File: src/rtl/rpn_operand_datapath_if.sv
// Bundle between the RPN control FSM / switch bus and the operand datapath.
// The master drives the strobes and the switch bus, and the slave returns the stored state.
interface rpn_operand_datapath_if #(
  parameter int WIDTH = 16
);
  logic [WIDTH-1:0] DataIn;
  logic             LoadOpA;
  logic             LoadOpB;
  logic             LoadOpCode;
  logic             updateRes;
  logic             ToDisplaySel;
  logic [WIDTH-1:0] OpA;
  logic [WIDTH-1:0] OpB;
  logic [2:0]       OpCode;
  logic [WIDTH-1:0] Result;
  logic [3:0]       Flags;
  logic             ResultValid;
  logic [WIDTH-1:0] DisplayValue;

  modport master (
    output DataIn, LoadOpA, LoadOpB, LoadOpCode, updateRes, ToDisplaySel,
    input  OpA, OpB, OpCode, Result, Flags, ResultValid, DisplayValue
  );

  modport slave (
    input  DataIn, LoadOpA, LoadOpB, LoadOpCode, updateRes, ToDisplaySel,
    output OpA, OpB, OpCode, Result, Flags, ResultValid, DisplayValue
  );
endinterface

File: src/rtl/rpn_operand_datapath.sv
// Operand/opcode capture, registered ALU with {N,Z,C,V} flags, and display mux
// for the reverse-polish calculator.
module rpn_operand_datapath #(
  parameter int WIDTH = 16
) (
  input logic                  clk,
  input logic                  reset,
  rpn_operand_datapath_if.slave bus
);

  localparam int SHW = $clog2(WIDTH);

  localparam logic [0:0] IDLE = 1'b0;
  localparam logic [0:0] CALC = 1'b1;

  logic [0:0]       state;
  logic [WIDTH-1:0] opAReg;
  logic [WIDTH-1:0] opBReg;
  logic [2:0]       opCodeReg;
  logic [WIDTH-1:0] resultReg;
  logic [3:0]       flagsReg;
  logic             validReg;
  logic [WIDTH-1:0] displayReg;

  logic             anyStrobe;
  logic             leaveCalc;
  logic [WIDTH:0]   addSum;
  logic [WIDTH:0]   subSum;
  logic [WIDTH:0]   shlWide;
  logic [WIDTH:0]   shrWide;
  logic [SHW-1:0]   shiftAmt;
  logic [WIDTH-1:0] aluRes;
  logic             aluC;
  logic             aluV;

  assign anyStrobe = bus.LoadOpA | bus.LoadOpB | bus.LoadOpCode | bus.updateRes;
  // Any strobe seen while in CALC keeps us there, so the result always reflects the latest operands.
  assign leaveCalc = (state == CALC) && !anyStrobe;

  assign shiftAmt = opBReg[SHW-1:0];
  assign addSum   = {1'b0, opAReg} + {1'b0, opBReg};
  assign subSum   = {1'b0, opAReg} + {1'b0, ~opBReg} + {{WIDTH{1'b0}}, 1'b1};
  // The extra guard bit on each side catches the last bit shifted out, which stays 0 when the amount is 0.
  assign shlWide  = {1'b0, opAReg} << shiftAmt;
  assign shrWide  = {opAReg, 1'b0} >> shiftAmt;

  always_comb begin
    aluRes = opAReg;
    aluC   = 1'b0;
    aluV   = 1'b0;
    case (opCodeReg)
      3'b000: begin
        aluRes = addSum[WIDTH-1:0];
        aluC   = addSum[WIDTH];
        aluV   = (opAReg[WIDTH-1] == opBReg[WIDTH-1]) &&
                 (addSum[WIDTH-1] != opAReg[WIDTH-1]);
      end
      3'b001: begin
        aluRes = subSum[WIDTH-1:0];
        aluC   = subSum[WIDTH];
        aluV   = (opAReg[WIDTH-1] != opBReg[WIDTH-1]) &&
                 (subSum[WIDTH-1] != opAReg[WIDTH-1]);
      end
      3'b010: aluRes = opAReg & opBReg;
      3'b011: aluRes = opAReg | opBReg;
      3'b100: aluRes = opAReg ^ opBReg;
      3'b101: begin
        aluRes = shlWide[WIDTH-1:0];
        aluC   = shlWide[WIDTH];
      end
      3'b110: begin
        aluRes = shrWide[WIDTH:1];
        aluC   = shrWide[0];
      end
      default: aluRes = opAReg;
    endcase
  end

  always_ff @(posedge clk) begin
    if (reset) begin
      state      <= IDLE;
      opAReg     <= '0;
      opBReg     <= '0;
      opCodeReg  <= 3'b000;
      resultReg  <= '0;
      flagsReg   <= 4'b0100;
      validReg   <= 1'b0;
      displayReg <= '0;
    end else begin
      if (bus.LoadOpA)    opAReg    <= bus.DataIn;
      if (bus.LoadOpB)    opBReg    <= bus.DataIn;
      if (bus.LoadOpCode) opCodeReg <= bus.DataIn[2:0];

      case (state)
        IDLE:    if (bus.LoadOpCode || bus.updateRes) state <= CALC;
        CALC:    if (!anyStrobe) state <= IDLE;
        default: state <= IDLE;
      endcase

      if (leaveCalc) begin
        resultReg <= aluRes;
        flagsReg  <= {aluRes[WIDTH-1], (aluRes == '0), aluC, aluV};
        validReg  <= 1'b1;
      end else if (bus.LoadOpA || bus.LoadOpB || bus.LoadOpCode) begin
        validReg  <= 1'b0;
      end

      displayReg <= bus.ToDisplaySel ? resultReg : bus.DataIn;
    end
  end

  assign bus.OpA          = opAReg;
  assign bus.OpB          = opBReg;
  assign bus.OpCode       = opCodeReg;
  assign bus.Result       = resultReg;
  assign bus.Flags        = flagsReg;
  assign bus.ResultValid  = validReg;
  assign bus.DisplayValue = displayReg;

endmodule
File: src/flat_wrapper.sv
// flat-port wrapper written by rule: the top's interface ports become plain ports
module rpn_operand_datapath_flat 
#(
  parameter int WIDTH = 16
)
  (clk, reset, bus_DataIn, bus_LoadOpA, bus_LoadOpB, bus_LoadOpCode, bus_updateRes, bus_ToDisplaySel, bus_OpA, bus_OpB, bus_OpCode, bus_Result, bus_Flags, bus_ResultValid, bus_DisplayValue);
  rpn_operand_datapath_if #(.WIDTH(WIDTH)) bus_i ();
  input logic clk;
  input logic reset;
  input wire logic [$bits(bus_i.DataIn)-1:0] bus_DataIn;
  input wire logic [$bits(bus_i.LoadOpA)-1:0] bus_LoadOpA;
  input wire logic [$bits(bus_i.LoadOpB)-1:0] bus_LoadOpB;
  input wire logic [$bits(bus_i.LoadOpCode)-1:0] bus_LoadOpCode;
  input wire logic [$bits(bus_i.updateRes)-1:0] bus_updateRes;
  input wire logic [$bits(bus_i.ToDisplaySel)-1:0] bus_ToDisplaySel;
  output wire logic [$bits(bus_i.OpA)-1:0] bus_OpA;
  output wire logic [$bits(bus_i.OpB)-1:0] bus_OpB;
  output wire logic [$bits(bus_i.OpCode)-1:0] bus_OpCode;
  output wire logic [$bits(bus_i.Result)-1:0] bus_Result;
  output wire logic [$bits(bus_i.Flags)-1:0] bus_Flags;
  output wire logic [$bits(bus_i.ResultValid)-1:0] bus_ResultValid;
  output wire logic [$bits(bus_i.DisplayValue)-1:0] bus_DisplayValue;
  assign bus_i.DataIn = bus_DataIn;
  assign bus_i.LoadOpA = bus_LoadOpA;
  assign bus_i.LoadOpB = bus_LoadOpB;
  assign bus_i.LoadOpCode = bus_LoadOpCode;
  assign bus_i.updateRes = bus_updateRes;
  assign bus_i.ToDisplaySel = bus_ToDisplaySel;
  assign bus_OpA = bus_i.OpA;
  assign bus_OpB = bus_i.OpB;
  assign bus_OpCode = bus_i.OpCode;
  assign bus_Result = bus_i.Result;
  assign bus_Flags = bus_i.Flags;
  assign bus_ResultValid = bus_i.ResultValid;
  assign bus_DisplayValue = bus_i.DisplayValue;
  rpn_operand_datapath #(.WIDTH(WIDTH)) u_core (.clk(clk), .reset(reset), .bus(bus_i));
endmodule
File: config.mk
export PLATFORM = asap7
export DESIGN_NAME = rpn_operand_datapath_flat
export DESIGN_NICKNAME = d
export VERILOG_FILES = /design/src/rtl/rpn_operand_datapath_if.sv /design/src/rtl/rpn_operand_datapath.sv /design/src/flat_wrapper.sv
export SDC_FILE = /design/constraint.sdc
export NUM_CORES = 1
export LEC_CHECK = 0
export BUFFER_PORTS_ARGS = -buffer_cell BUFx4_ASAP7_75t_R
export CAP_MARGIN = 5
export CORE_MARGIN = 1.5
export CORE_UTILIZATION = 60
export CORNER = TC
export CTS_BUF_LIST = BUFx4_ASAP7_75t_R
export CTS_CLUSTER_SIZE = 8
export DETAILED_ROUTE_END_ITERATION = 8
export GPL_TIMING_DRIVEN = 0
export PLACE_DENSITY = 0.83
export SLEW_MARGIN = 30
export SYNTH_ARGS = -nofsm -noshare
export SYNTH_HDL_FRONTEND = slang
export SYNTH_SLANG_ARGS = --single-unit
File: constraint.sdc
# times in ps, capacitances in fF
create_clock -name clk -period 641 [get_ports clk]
set_input_delay 64.1 -clock clk [delete_from_list [all_inputs] [get_ports clk]]
set_output_delay 64.1 -clock clk [all_outputs]
set_load 0.5 [all_outputs]
After elaboration in Yosys (flattened, before gate mapping)
Cells that the tools add are included.
Widths: inputs -> output; s select.
{"block": "totals", "wordCells": 50, "ff_bits": 73, "output_inout_bits": 72, "in_bits": 23}
{"block": "classes", "bitwise_logic": 8, "n_eq_ne": 10, "n_addsub": 3, "n_mux": 9, "reduce_logical": 10, "n_shift": 2}
{"op": "$pmux 16 s7", "n": 1}
{"op": "$add 16x16->17", "n": 2}
{"op": "$add 17x1->17 const B", "n": 1}
{"op": "$shl 16x4->17", "n": 1}
{"op": "$shr 17x4->17", "n": 1}
{"op": "$and 16x16->16", "n": 1}
{"op": "$logic_not 16->1", "n": 1}
{"op": "$mux 16", "n": 1}
{"op": "$not 16->16", "n": 1}
{"op": "$or 16x16->16", "n": 1}
{"op": "$xor 16x16->16", "n": 1}
{"op": "$eq 3x3->1 const B", "n": 3}
{"op": "$eq 3x2->1 const B", "n": 2}
{"op": "$mux 1", "n": 4}
{"op": "$pmux 1 s2", "n": 2}
{"op": "$pmux 1 s4", "n": 1}
{"op": "$eq 3x1->1 const B", "n": 1}
{"op": "$logic_and 1x1->1", "n": 3}
{"op": "$logic_not 3->1", "n": 1}
{"op": "$logic_or 1x1->1", "n": 3}
{"op": "$ne 1x1->1", "n": 3}
{"op": "$or 1x1->1", "n": 3}
{"op": "$reduce_bool 2->1", "n": 1}
{"op": "$eq 1x1->1", "n": 1}
{"op": "other kinds (2)", "n": 2}

Logic depth before layout (Yosys ltp)
Gate-level depths: netlist of run 1.
{"block": "depth", "word_depth": 6, "depth_mapped": 16, "mapped_depth_nobuf": 14}

Least setup slack after synthesis of run 1
OpenSTA, ideal clock, no wires.
{"block": "synth_timing", "kind": "register to register", "start": "register u_core.opAReg[1], in the netlist u_core.bus.OpA[1]", "end": "register u_core.flagsReg[2], in the netlist u_core.bus.Flags[2]", "stages_incl_launch_ff": 17, "path_slack_ps": 117.0, "path_buffers": 2, "period_less_slack_ps": 524.0, "arrival_ps": 503.6, "setup_ps": 20.4, "required_ps": 620.6, "path_cell_list": "DFFHQNx1 > BUFx3 > OR3x1 > AO221x1 > MAJx2 > OA21x2 > OA21x2 > OA21x2 > BUFx2 > FAx1 > INVx1 > OA222x2 > OA211x2 > OA31x2 > OA221x2 > AND5x1 > AO221x1"}
{"block": "synth_via", "elab_chain_len": 4, "elab_cells_between_ends": 10, "classes_between": "3 x add/sub; 2 x shift; 1 x mux; 3 x bitwise; 1 x reduce/logical"}
{"element": "from (decl)", "line_no": "rpn_operand_datapath.sv:17", "rtl": "logic [WIDTH-1:0] opAReg;"}
{"element": "from (signal assigned)", "line_no": "rpn_operand_datapath.sv:90", "rtl": "if (bus.LoadOpA) opAReg <= bus.DataIn;"}
{"element": "$add 16x16->17", "line_no": "rpn_operand_datapath.sv:42", "rtl": "assign subSum = {1'b0, opAReg} + {1'b0, ~opBReg} + {{WIDTH{1'b0}}, 1'b1};"}
{"element": "$add 17x1->17", "line_no": "rpn_operand_datapath.sv:42"}
{"element": "$pmux 16 s7 *", "line_no": "rpn_operand_datapath.sv:51", "rtl": "case (opCodeReg)"}
{"element": "$logic_not 16->1 *", "line_no": "rpn_operand_datapath.sv:102", "rtl": "flagsReg <= {aluRes[WIDTH-1], (aluRes == '0), aluC, aluV};"}
{"element": "to (signal assigned)", "line_no": "rpn_operand_datapath.sv:102"}
{"element": "to (decl)", "line_no": "rpn_operand_datapath.sv:21", "rtl": "logic [3:0] flagsReg;"}
Mark *: on every way between the ends. The rest lies on a longest branch, timed or not.
A chain may end at the register's enable or synchronous reset.

Worst setup path in the final report of run 1
{"block": "layout_timing", "start": "register u_core.opBReg[0], in the netlist u_core.bus.OpB[0]", "end": "register u_core.flagsReg[2], in the netlist u_core.bus.Flags[2]"}
{"block": "layout_via", "elab_chain_len": 5, "elab_cells_between_ends": 11, "classes_between": "3 x add/sub; 2 x shift; 1 x mux; 4 x bitwise; 1 x reduce/logical"}
{"element": "from (decl)", "line_no": "rpn_operand_datapath.sv:18", "rtl": "logic [WIDTH-1:0] opBReg;"}
{"element": "from (signal assigned)", "line_no": "rpn_operand_datapath.sv:91", "rtl": "if (bus.LoadOpB) opBReg <= bus.DataIn;"}
{"element": "$not 16->16", "line_no": "rpn_operand_datapath.sv:42"}
{"element": "$add 16x16->17", "line_no": "rpn_operand_datapath.sv:42"}
{"element": "$add 17x1->17", "line_no": "rpn_operand_datapath.sv:42"}
{"element": "$pmux 16 s7 *", "line_no": "rpn_operand_datapath.sv:51"}
{"element": "$logic_not 16->1 *", "line_no": "rpn_operand_datapath.sv:102"}
Marked as above.

==> results of run 1 <==
==> per-stage QoR <==
step	util (%)	hold slack (ps)
CTS	69.2	23.4
global route	69.2	22.5
finish	69.2	24.6
floorplan	-	56.4
global placement	68.0	59.3
detailed placement	68.0	58.8
==> metal layers <==
metal  global-route usage, %  up-vias
M7                         0        -
M3                      29.1     1088
M2                      31.8     5159
M5                      2.89        8
M1                         -     3436
M6                         0        2
M4                      4.14      140
==> power breakdown <==
part	total (mW)	internal (mW)	leakage, nW	switching, mW
Combinational	0.211	0.102	89.8	0.108
Clock	0.0919	0.0339	1.96	0.0579
Sequential	0.145	0.139	16.2	0.00586
Total	0.447	0.275	108	0.172
==> path summary, 6_finish.rpt <==
check | from | cells after the start | endpoint | slack (ps)
setup / recovery | u_core.bus.OpB[0] | 16 | u_core.bus.Flags[2] | 70
hold / removal | reset | 2 | u_core.bus.ResultValid | 25
setup reg to reg | u_core.bus.OpB[0] | 16 | u_core.bus.Flags[2] | 70
hold reg to reg | u_core.bus.Flags[1] | 1 | u_core.bus.Flags[1] | 59
==> kinds of logic after synthesis <==
kind of cell,after synthesis,share of synthesized area (%)
AOI/OAI and AO/OA,317,37.0
and+or+nand+nor,266,23.0
buffers and inverters,187,10.8
DFF,72,20.3
adders and majority gates,36,4.77
xor gates and xnor gates,27,4.18
==> sequential cells by signal (all words and copies together), names as in the netlist <==
| signal | count |
|---|---|
| u_core.bus.DisplayValue | 16 |
| u_core.bus.Flags | 3 |
| u_core.bus.OpA | 16 |
| u_core.bus.OpB | 16 |
| u_core.bus.OpCode | 3 |
| u_core.bus.Result | 16 |
| u_core.bus.ResultValid | 1 |
| u_core.state | 1 |
==> critical path, cell delays in order (launching register included) <==
cell      delay, ps
DFFHQNx1         71
INVx1            24
BUFx3            30
BUFx2            37
BUFx3            36
AND2x2           28
FAx1             30
XOR2x2           45
OR4x1            17
AND2x2           20
OA211x2          25
OA211x2          33
AND4x1           32
AND4x1           30
AND3x1           28
AND5x1           40
AO221x1          25
==> cell type report <==
cell class / instances / area (sq um) / area share (%)
Buffer: 86 / 6.72 / 5.71
Clock buffer: 10 / 1.02 / 0.868
Clock inverter: 6 / 1.04 / 0.880
Inverter: 101 / 4.46 / 3.79
Multi-Input combinational cell: 646 / 71.4 / 60.7
Sequential cell: 72 / 21.0 / 17.8
Tap cell: 96 / 2.80 / 2.38
Timing Repair Buffer: 90 / 9.19 / 7.81
==> cells in the final DEF, fill, tap and decap left out, types with 14 or more instances in the layout <==
cell	instances
OR4x1	14
OA211x2	141
OR3x1	43
OA21x2	57
MAJx2	33
XNOR2x2	19
OAI21x1	14
INVx1	99
NAND2x1	111
DFFHQNx1	72
OR2x2	38
BUFx3	17
AND2x2	25
NOR2x1	14
AO21x1	33
BUFx4	100
BUFx2	65
==> results.sh, run 1 <==
export IMPL_status="finished clean"
export IMPL_avgSynthCellArea_sq_um=0.114
export IMPL_htreeDepth=3
export IMPL_fin_ws_ps=70.4
export IMPL_crit_path_end_kind="register"
export IMPL_p_total_uw=447
export IMPL_die_y_um=16.1
export IMPL_pre_cts_slack_ps=78.7
export IMPL_yosysMostFrequentCell="OA211x2"
export IMPL_synth_seq_cells=72
export IMPL_setup_viol=0
export IMPL_async_flop_share_pct=0
export IMPL_grt_max_degree=15
export IMPL_hold_class="input pin to register"
export IMPL_core_sq_um=170
export IMPL_synthTopCellsByCount="OA211x2, NAND2x1, INVx1"
export IMPL_synth_fp_nets=931
export IMPL_syn_area_sq_um=104
export IMPL_worst_slew_pin_transition_ps=83.8
export IMPL_p_leak_nw=108
export IMPL_fin_crit_ps=571
export IMPL_ioPinCount=95
export IMPL_start_kind="register"
export IMPL_insertedDiodeCount=0
export IMPL_grt_pass1_vias=8194
export IMPL_synth_distinct_cells=43
export IMPL_required_ps=697
export IMPL_dpl_instance_area_sq_um=116
export IMPL_cp_max_fo=10
export IMPL_max_vdd_ir_drop_v=0.00152
export IMPL_finalNonFillerCells=1107
export IMPL_drc=0
export IMPL_m3_length_um=1540
export IMPL_wl_m4_um=517
export IMPL_gp_congestion=0.691
export IMPL_fp_row_count=48
export IMPL_finClkSkew_ps=5.50
export IMPL_via_per_inst=8.88
export IMPL_ys_seq_area_share_pct=20.3
export IMPL_worstPathArrival_ps=627
export IMPL_syn_inst=905
export IMPL_fmax_mhz=1750
export IMPL_relSlewSlack_pct=73.8
export IMPL_grt_setup_unrepaired="false"
export IMPL_fin_area_sq_um=118
export IMPL_firstDrtPassIters=4
export IMPL_portBuffers=90
export IMPL_clk_pin_slew_ps=30
export IMPL_ys_flop_type="DFFHQNx1"
export IMPL_cts_resized=0
export IMPL_hpwl_um=2470
export IMPL_cts_sinks=72
export IMPL_grt_use_total_pct=14.1
export IMPL_drive_gt1_share_pct=53.6
export IMPL_post_cts_setup_buffers=0
export IMPL_pwr_density_cell_nw_per_um2=3800
export IMPL_period_share_pct=89.0
export IMPL_yosys_warnings=1
export IMPL_syn_to_final_growth_pct=13.6
export IMPL_cts_tree="built"
export IMPL_maxCapViolations=0
export IMPL_synth_top_area_share_pct=20.3
export IMPL_synth_area_top_cells="DFFHQNx1, OA211x2, NAND2x1"
export IMPL_dp_cells=1091
export IMPL_hold_buffers=0
export IMPL_gr_total_overflow=0
export IMPL_clockRootBuffer="BUFx4"
export IMPL_drtIter0Drc=341
export IMPL_cts_made_buffers=9
export IMPL_clock_latency_ps=68
export IMPL_dieWidth_um=16.1
export IMPL_drt_m2_wl_um=1010
export IMPL_drt_wirelength_per_cell_um=2.87
export IMPL_critical_path_class="register to register"
export IMPL_detail_route_antenna_nets=0
export IMPL_grt_pass1_wl_um=4610
export IMPL_hold_violations=0
export IMPL_nNetsFinal=1032
export IMPL_drv_slew=0
export IMPL_die_area_sq_um=260
export IMPL_finalSetupTns_ps=0
export IMPL_initial_utilization_pct=60.9
export IMPL_yosys_area_top_type="DFFHQNx1"
export IMPL_vias=9833
export IMPL_cts_path_max_buffers=2
export IMPL_fillers=969
export IMPL_drt_total_wl_um=3180
No activity file was read; power rests on OpenSTA's default activity.
==> run 2, diff against run 1 <==
--- a/config.mk
+++ b/config.mk
@@ -14,7 +14,7 @@
 export CTS_CLUSTER_SIZE = 8
 export DETAILED_ROUTE_END_ITERATION = 8
 export GPL_TIMING_DRIVEN = 0
-export PLACE_DENSITY = 0.83
+export PLACE_DENSITY = 0.79
 export SLEW_MARGIN = 30
 export SYNTH_ARGS = -nofsm -noshare
 export SYNTH_HDL_FRONTEND = slang
==> run 2 against run 1 <==
Utilization grew 0.17 points. Critical path type unchanged. Non-clock buffer count is the same. Die area is the same.
==> results.sh, run 2 (synthesized netlist as in run 1, its figures left out) <==
export IMPL_status="finished clean"
export IMPL_setup_viol=0
export IMPL_grt_use_total_pct=14.4
export IMPL_maxCapViolations=0
export IMPL_period_share_pct=89.0
export IMPL_finalSetupTns_ps=0
export IMPL_grt_max_degree=17
export IMPL_crit_path_max_incr_delay_ps=73
export IMPL_insertedDiodeCount=0
export IMPL_pwr_density_cell_nw_per_um2=3850
export IMPL_cp_max_fo=10
export IMPL_drc=0
export IMPL_cts_tree="built"
export IMPL_drt_wirelength_per_cell_um=2.90
export IMPL_relSlewSlack_pct=72.2
export IMPL_worst_slew_pin_transition_ps=89.0
export IMPL_core_sq_um=170
export IMPL_cts_sinks=72
export IMPL_required_ps=699
export IMPL_drv_slew=0
export IMPL_portBuffers=90
export IMPL_clockRootBuffer="BUFx4"
export IMPL_grt_setup_unrepaired="false"
export IMPL_cts_path_max_buffers=2
export IMPL_critical_path_class="register to register"
export IMPL_slowest_stage="DFFHQNx1"
export IMPL_hpwl_um=2510
export IMPL_mostFrequentLayoutCells="OA211x2, NAND2x1, INVx1, BUFx4, DFFHQNx1"
export IMPL_ioPinCount=95
export IMPL_worstPathCellList="INVx1 -> BUFx3 -> BUFx2 -> BUFx3 -> AND2x2 -> FAx1 -> XOR2x2 -> OR4x1 -> AND2x2 -> OA211x2 -> OA211x2 -> AND4x1 -> AND4x1 -> AND3x1 -> AND5x1 -> AO221x1"
export IMPL_path_delay_family="simple AND/OR/NAND/NOR gates"
export IMPL_drtIter0Drc=250
export IMPL_initial_utilization_pct=60.9
export IMPL_gp_congestion=0.656
export IMPL_grt_pass1_wl_um=4670
export IMPL_die_y_um=16.1
export IMPL_finClkSkew_ps=4.98
export IMPL_p_leak_nw=108
export IMPL_firstDrtPassIters=4
export IMPL_cts_resized=0
export IMPL_cp_num_buf_inv=4
export IMPL_die_area_sq_um=260
export IMPL_cts_made_buffers=9
export IMPL_final_common_cell="OA211x2"
export IMPL_htreeDepth=3
export IMPL_hold_buffers=0
export IMPL_fin_area_sq_um=118
export IMPL_vias=9812
export IMPL_gr_total_overflow=0
export IMPL_clk_pin_slew_ps=32
export IMPL_syn_to_final_growth_pct=13.8
export IMPL_grt_pass1_vias=8175
export IMPL_dieWidth_um=16.1
export IMPL_max_vdd_ir_drop_v=0.00164
export IMPL_drive_gt1_share_pct=53.6
export IMPL_drt_total_wl_um=3210
export IMPL_crit_path_end_kind="register"
export IMPL_post_cts_setup_buffers=0
export IMPL_hold_violations=0
export IMPL_fp_row_count=48
export IMPL_nNetsFinal=1032
export IMPL_worstPathArrival_ps=628
export IMPL_hold_class="input pin to register"
export IMPL_clock_latency_ps=69
export IMPL_start_kind="register"
export IMPL_via_per_inst=8.86
export IMPL_dpl_instance_area_sq_um=116
export IMPL_fin_hold_ws_ps=22.6
export IMPL_detail_route_antenna_nets=0
export IMPL_fmax_mhz=1750
export IMPL_fin_crit_ps=571
run 2: path summary, 6_finish.rpt:
path,start,end,slack [ps],depth (start not counted)
max reg2reg,u_core.bus.OpB[0],u_core.bus.Flags[2],70,16
max,u_core.bus.OpB[0],u_core.bus.Flags[2],70,16
min,reset,u_core.bus.Result[15],23,2
min reg2reg,u_core.bus.Flags[1],u_core.bus.Flags[1],59,1
run 2: routing by layer:
metal | vias up | GRT usage (%) | wire length, um
M2 | 5254 | 32.4 | 1080
M1 | 3436 | - | -
M7 | - | 0.174 | 1
M6 | 2 | 0.0718 | 5
M4 | 134 | 4.93 | 489
M3 | 980 | 28.9 | 1540
M5 | 6 | 3.20 | 103
run 2: cell type report:
type	instances	area (sq um)
repair buffers	90	9.19
inverters	101	4.46
well taps	96	2.80
multi-input cells	646	71.4
clock buffers	9	0.919
flip-flops and latches	72	21.0
fillers	1010	52.1
clock inverters	7	1.43
plain buffers	86	6.72
run 2: power by group:
group          leakage (nW)  total [mW]  switching [mW]  internal (mW)
clock                  2.18      0.0984          0.0645         0.0339
sequential             16.2       0.145         0.00579          0.139
combinational          89.8       0.211           0.109          0.102
total                   108       0.454           0.179          0.275
run 2: stage by stage:
stage | power [mW] | utilization, % | setup slack (ps) | std cells
5_1_grt | 0.464 | 69.3 | 59.0 | 1107
4_1_cts | 0.450 | 69.3 | 77.8 | 1107
6_report | 0.454 | 69.3 | 70.4 | 1107
3_3_place_gp | 0.357 | 68.0 | 78.8 | 1091
2_1_floorplan | 0.316 | - | 117 | 905
3_5_place_dp | 0.357 | 68.0 | 77.0 | 1091
==> run 3, diff against run 2 <==
--- a/config.mk
+++ b/config.mk
@@ -8,13 +8,13 @@
 export BUFFER_PORTS_ARGS = -buffer_cell BUFx4_ASAP7_75t_R
 export CAP_MARGIN = 5
 export CORE_MARGIN = 1.5
-export CORE_UTILIZATION = 60
+export CORE_UTILIZATION = 55
 export CORNER = TC
 export CTS_BUF_LIST = BUFx4_ASAP7_75t_R
 export CTS_CLUSTER_SIZE = 8
 export DETAILED_ROUTE_END_ITERATION = 8
 export GPL_TIMING_DRIVEN = 0
-export PLACE_DENSITY = 0.79
+export PLACE_DENSITY = 0.76
 export SLEW_MARGIN = 30
 export SYNTH_ARGS = -nofsm -noshare
 export SYNTH_HDL_FRONTEND = slang
==> constraint.sdc (replaced) <==
# times in ps, capacitances in fF
create_clock -name clk -period 460 [get_ports clk]
set_input_delay 46 -clock clk [delete_from_list [all_inputs] [get_ports clk]]
set_output_delay 46 -clock clk [all_outputs]
set_load 0.5 [all_outputs]
==> run 3 against run 2 <==
The flow now finishes with violations (setup timing). Via count up 1.0%. Cell count up 2.7%. Sequential power up 39%. Total power up 38%. Critical path type unchanged. Critical endpoint unchanged. Largest power group unchanged.
==> results.sh, run 3 (synthesized netlist as in run 1, its figures left out) <==
export IMPL_fin_hold_ws_ps=6.36
export IMPL_core_sq_um=184
export IMPL_hold_violations=0
export IMPL_hold_buffers=0
export IMPL_reg2reg_slack_ps=-52
export IMPL_worstPathArrival_ps=567
export IMPL_max_vdd_ir_drop_v=0.00172
export IMPL_required_ps=514
export IMPL_detail_route_antenna_nets=0
export IMPL_grt_use_total_pct=13.7
export IMPL_die_area_sq_um=280
export IMPL_drc=0
export IMPL_clock_latency_ps=68
export IMPL_pre_cts_slack_ps=-91.6
export IMPL_drt_m2_wl_um=1090
export IMPL_finClkSkew_ps=5.21
export IMPL_fin_ws_ps=-52.1
export IMPL_seq_power_share_pct=32.1
export IMPL_hpwl_um=2550
export IMPL_clockRootBuffer="BUFx4"
export IMPL_p_leak_nw=113
export IMPL_vias=9913
export IMPL_final_common_cell="OA211x2"
export IMPL_fin_crit_ps=512
export IMPL_grt_pass1_vias=8301
export IMPL_switchingPower_uw=240
export IMPL_critical_path_class="register to register"
export IMPL_via_per_inst=8.72
export IMPL_drt_wirelength_per_cell_um=2.91
export IMPL_status="finished with violations"
export IMPL_setup_viol=4
export IMPL_relSlewSlack_pct=74.7
export IMPL_nNetsFinal=1059
export IMPL_syn_to_final_growth_pct=16.1
export IMPL_cts_tree="built"
export IMPL_cts_made_buffers=9
export IMPL_gp_congestion=0.663
export IMPL_fin_area_sq_um=120
export IMPL_fp_row_count=50
export IMPL_maxCapViolations=0
export IMPL_htreeDepth=3
export IMPL_grt_setup_unrepaired="true"
export IMPL_drtIter0Drc=249
export IMPL_wl_m4_um=488
export IMPL_m3_length_um=1590
export IMPL_dpl_instance_area_sq_um=116
export IMPL_drt_total_wl_um=3300
export IMPL_grt_pass1_wl_um=4810
export IMPL_p_int_uw=389
export IMPL_cts_path_max_buffers=2
export IMPL_hold_class="input pin to register"
export IMPL_initial_utilization_pct=56.2
export IMPL_crit_path_end_kind="register"
export IMPL_start_kind="register"
export IMPL_swShare_pct=38.1
export IMPL_period_share_pct=111
export IMPL_drv_slew=0
export IMPL_cp_max_fo=3
export IMPL_ioPinCount=95
export IMPL_dieWidth_um=16.7
export IMPL_clk_pin_slew_ps=27
export IMPL_portBuffers=90
export IMPL_gr_total_overflow=0
export IMPL_drive_gt1_share_pct=55.3
export IMPL_utilization_pct=65.2
export IMPL_grt_max_degree=20
export IMPL_fmax_mhz=1950
export IMPL_die_y_um=16.7
export IMPL_firstDrtPassIters=4
export IMPL_pwr_density_cell_nw_per_um2=5220
export IMPL_mostFrequentLayoutCells="OA211x2, NAND2x1, BUFx4"
export IMPL_cts_sinks=72
export IMPL_p_total_uw=629
export IMPL_power_frac_comb_pct=49.1
export IMPL_worst_slew_pin_transition_ps=81.0
export IMPL_violations="setup timing"
export IMPL_insertedDiodeCount=0
export IMPL_power_share_clock_pct=18.8
export IMPL_fillers=1067
## run 3: cell types whose count changed in the layout (fill, tap and decap cells not counted), moves of 2 or more
cell	previous run	this run
BUFx3	17	42
BUFx2	65	60
BUFx6f	1	6
INVx2	1	5
INVx1	99	96
CKINVDCx5p33	2	0
NAND2x1	111	109
NAND2x2	0	2
## run 3: what timing repair did
| action | CTS | global route |
|---|---|---|
| setup buffers | 15 | 14 |
| setup endpoints to repair | 8 | 5 |
| pin swaps | 16 | 15 |
| gates resized for setup | 11 | 4 |
| hold endpoints to repair | 0 | 0 |
## run 3: worst paths after layout
kind                                          start                     end  depth (start not counted)
worst max-delay path              u_core.bus.OpB[0]     u_core.bus.Flags[2]                         15
worst min-delay path                          reset  u_core.bus.ResultValid                          2
worst max register to register    u_core.bus.OpB[0]     u_core.bus.Flags[2]                         15
worst min register to register  u_core.bus.Flags[1]     u_core.bus.Flags[1]                          1
## run 3: area by class of cell
cell class	count	area, sq um	area share [%]
clock inverter	6	0.554	0.460
tap	100	2.92	2.42
buffer	84	7.06	5.87
multi-input combinational	646	71.6	59.5
sequential	72	21.0	17.5
timing repair buffer	119	11.8	9.79
inverter	101	4.51	3.74
clock buffer	9	0.919	0.763
## run 3: power groups by stage
stage	sequential [mW]	clock, mW	combinational, mW
3_3_place_gp	0.209	0	0.289
6_report	0.202	0.118	0.309
3_5_place_dp	0.209	0	0.289
5_1_grt	0.202	0.125	0.316
4_1_cts	0.202	0.119	0.297
2_1_floorplan	0.208	0	0.233
## run 3: critical path, cell delays in order, from the launching register on
cell and delay (ps):
DFFHQNx1 62, BUFx6f 24, OR3x1 26, AO221x1 35, MAJx2 31, OA21x2 30, OA21x2 27, OA21x2 29
FAx1 43, INVx1 14, OA222x2 32, OA211x2 27, OA31x2 33, OA221x2 24, AND5x1 36, AO221x1 26
## run 3: stage by stage
step	cells	TNS [ps]
final	1137	-86.6
after CTS	1123	-93.4
after floorplan	905	-84.1
after global routing	1137	-117
after global placement	1095	-312
after detailed placement	1095	-337
## run 3: routing by layer
metal | global-route usage, % | part of all wire, % | vias up
M1 | - | - | 3489
M2 | 32.0 | 33 | 5271
M3 | 27.1 | 48 | 1005
M4 | 3.55 | 15 | 146
M5 | 3.78 | 3.8 | 2
M6 | 0 | 0.061 | 0
M7 | 0 | 0 | -
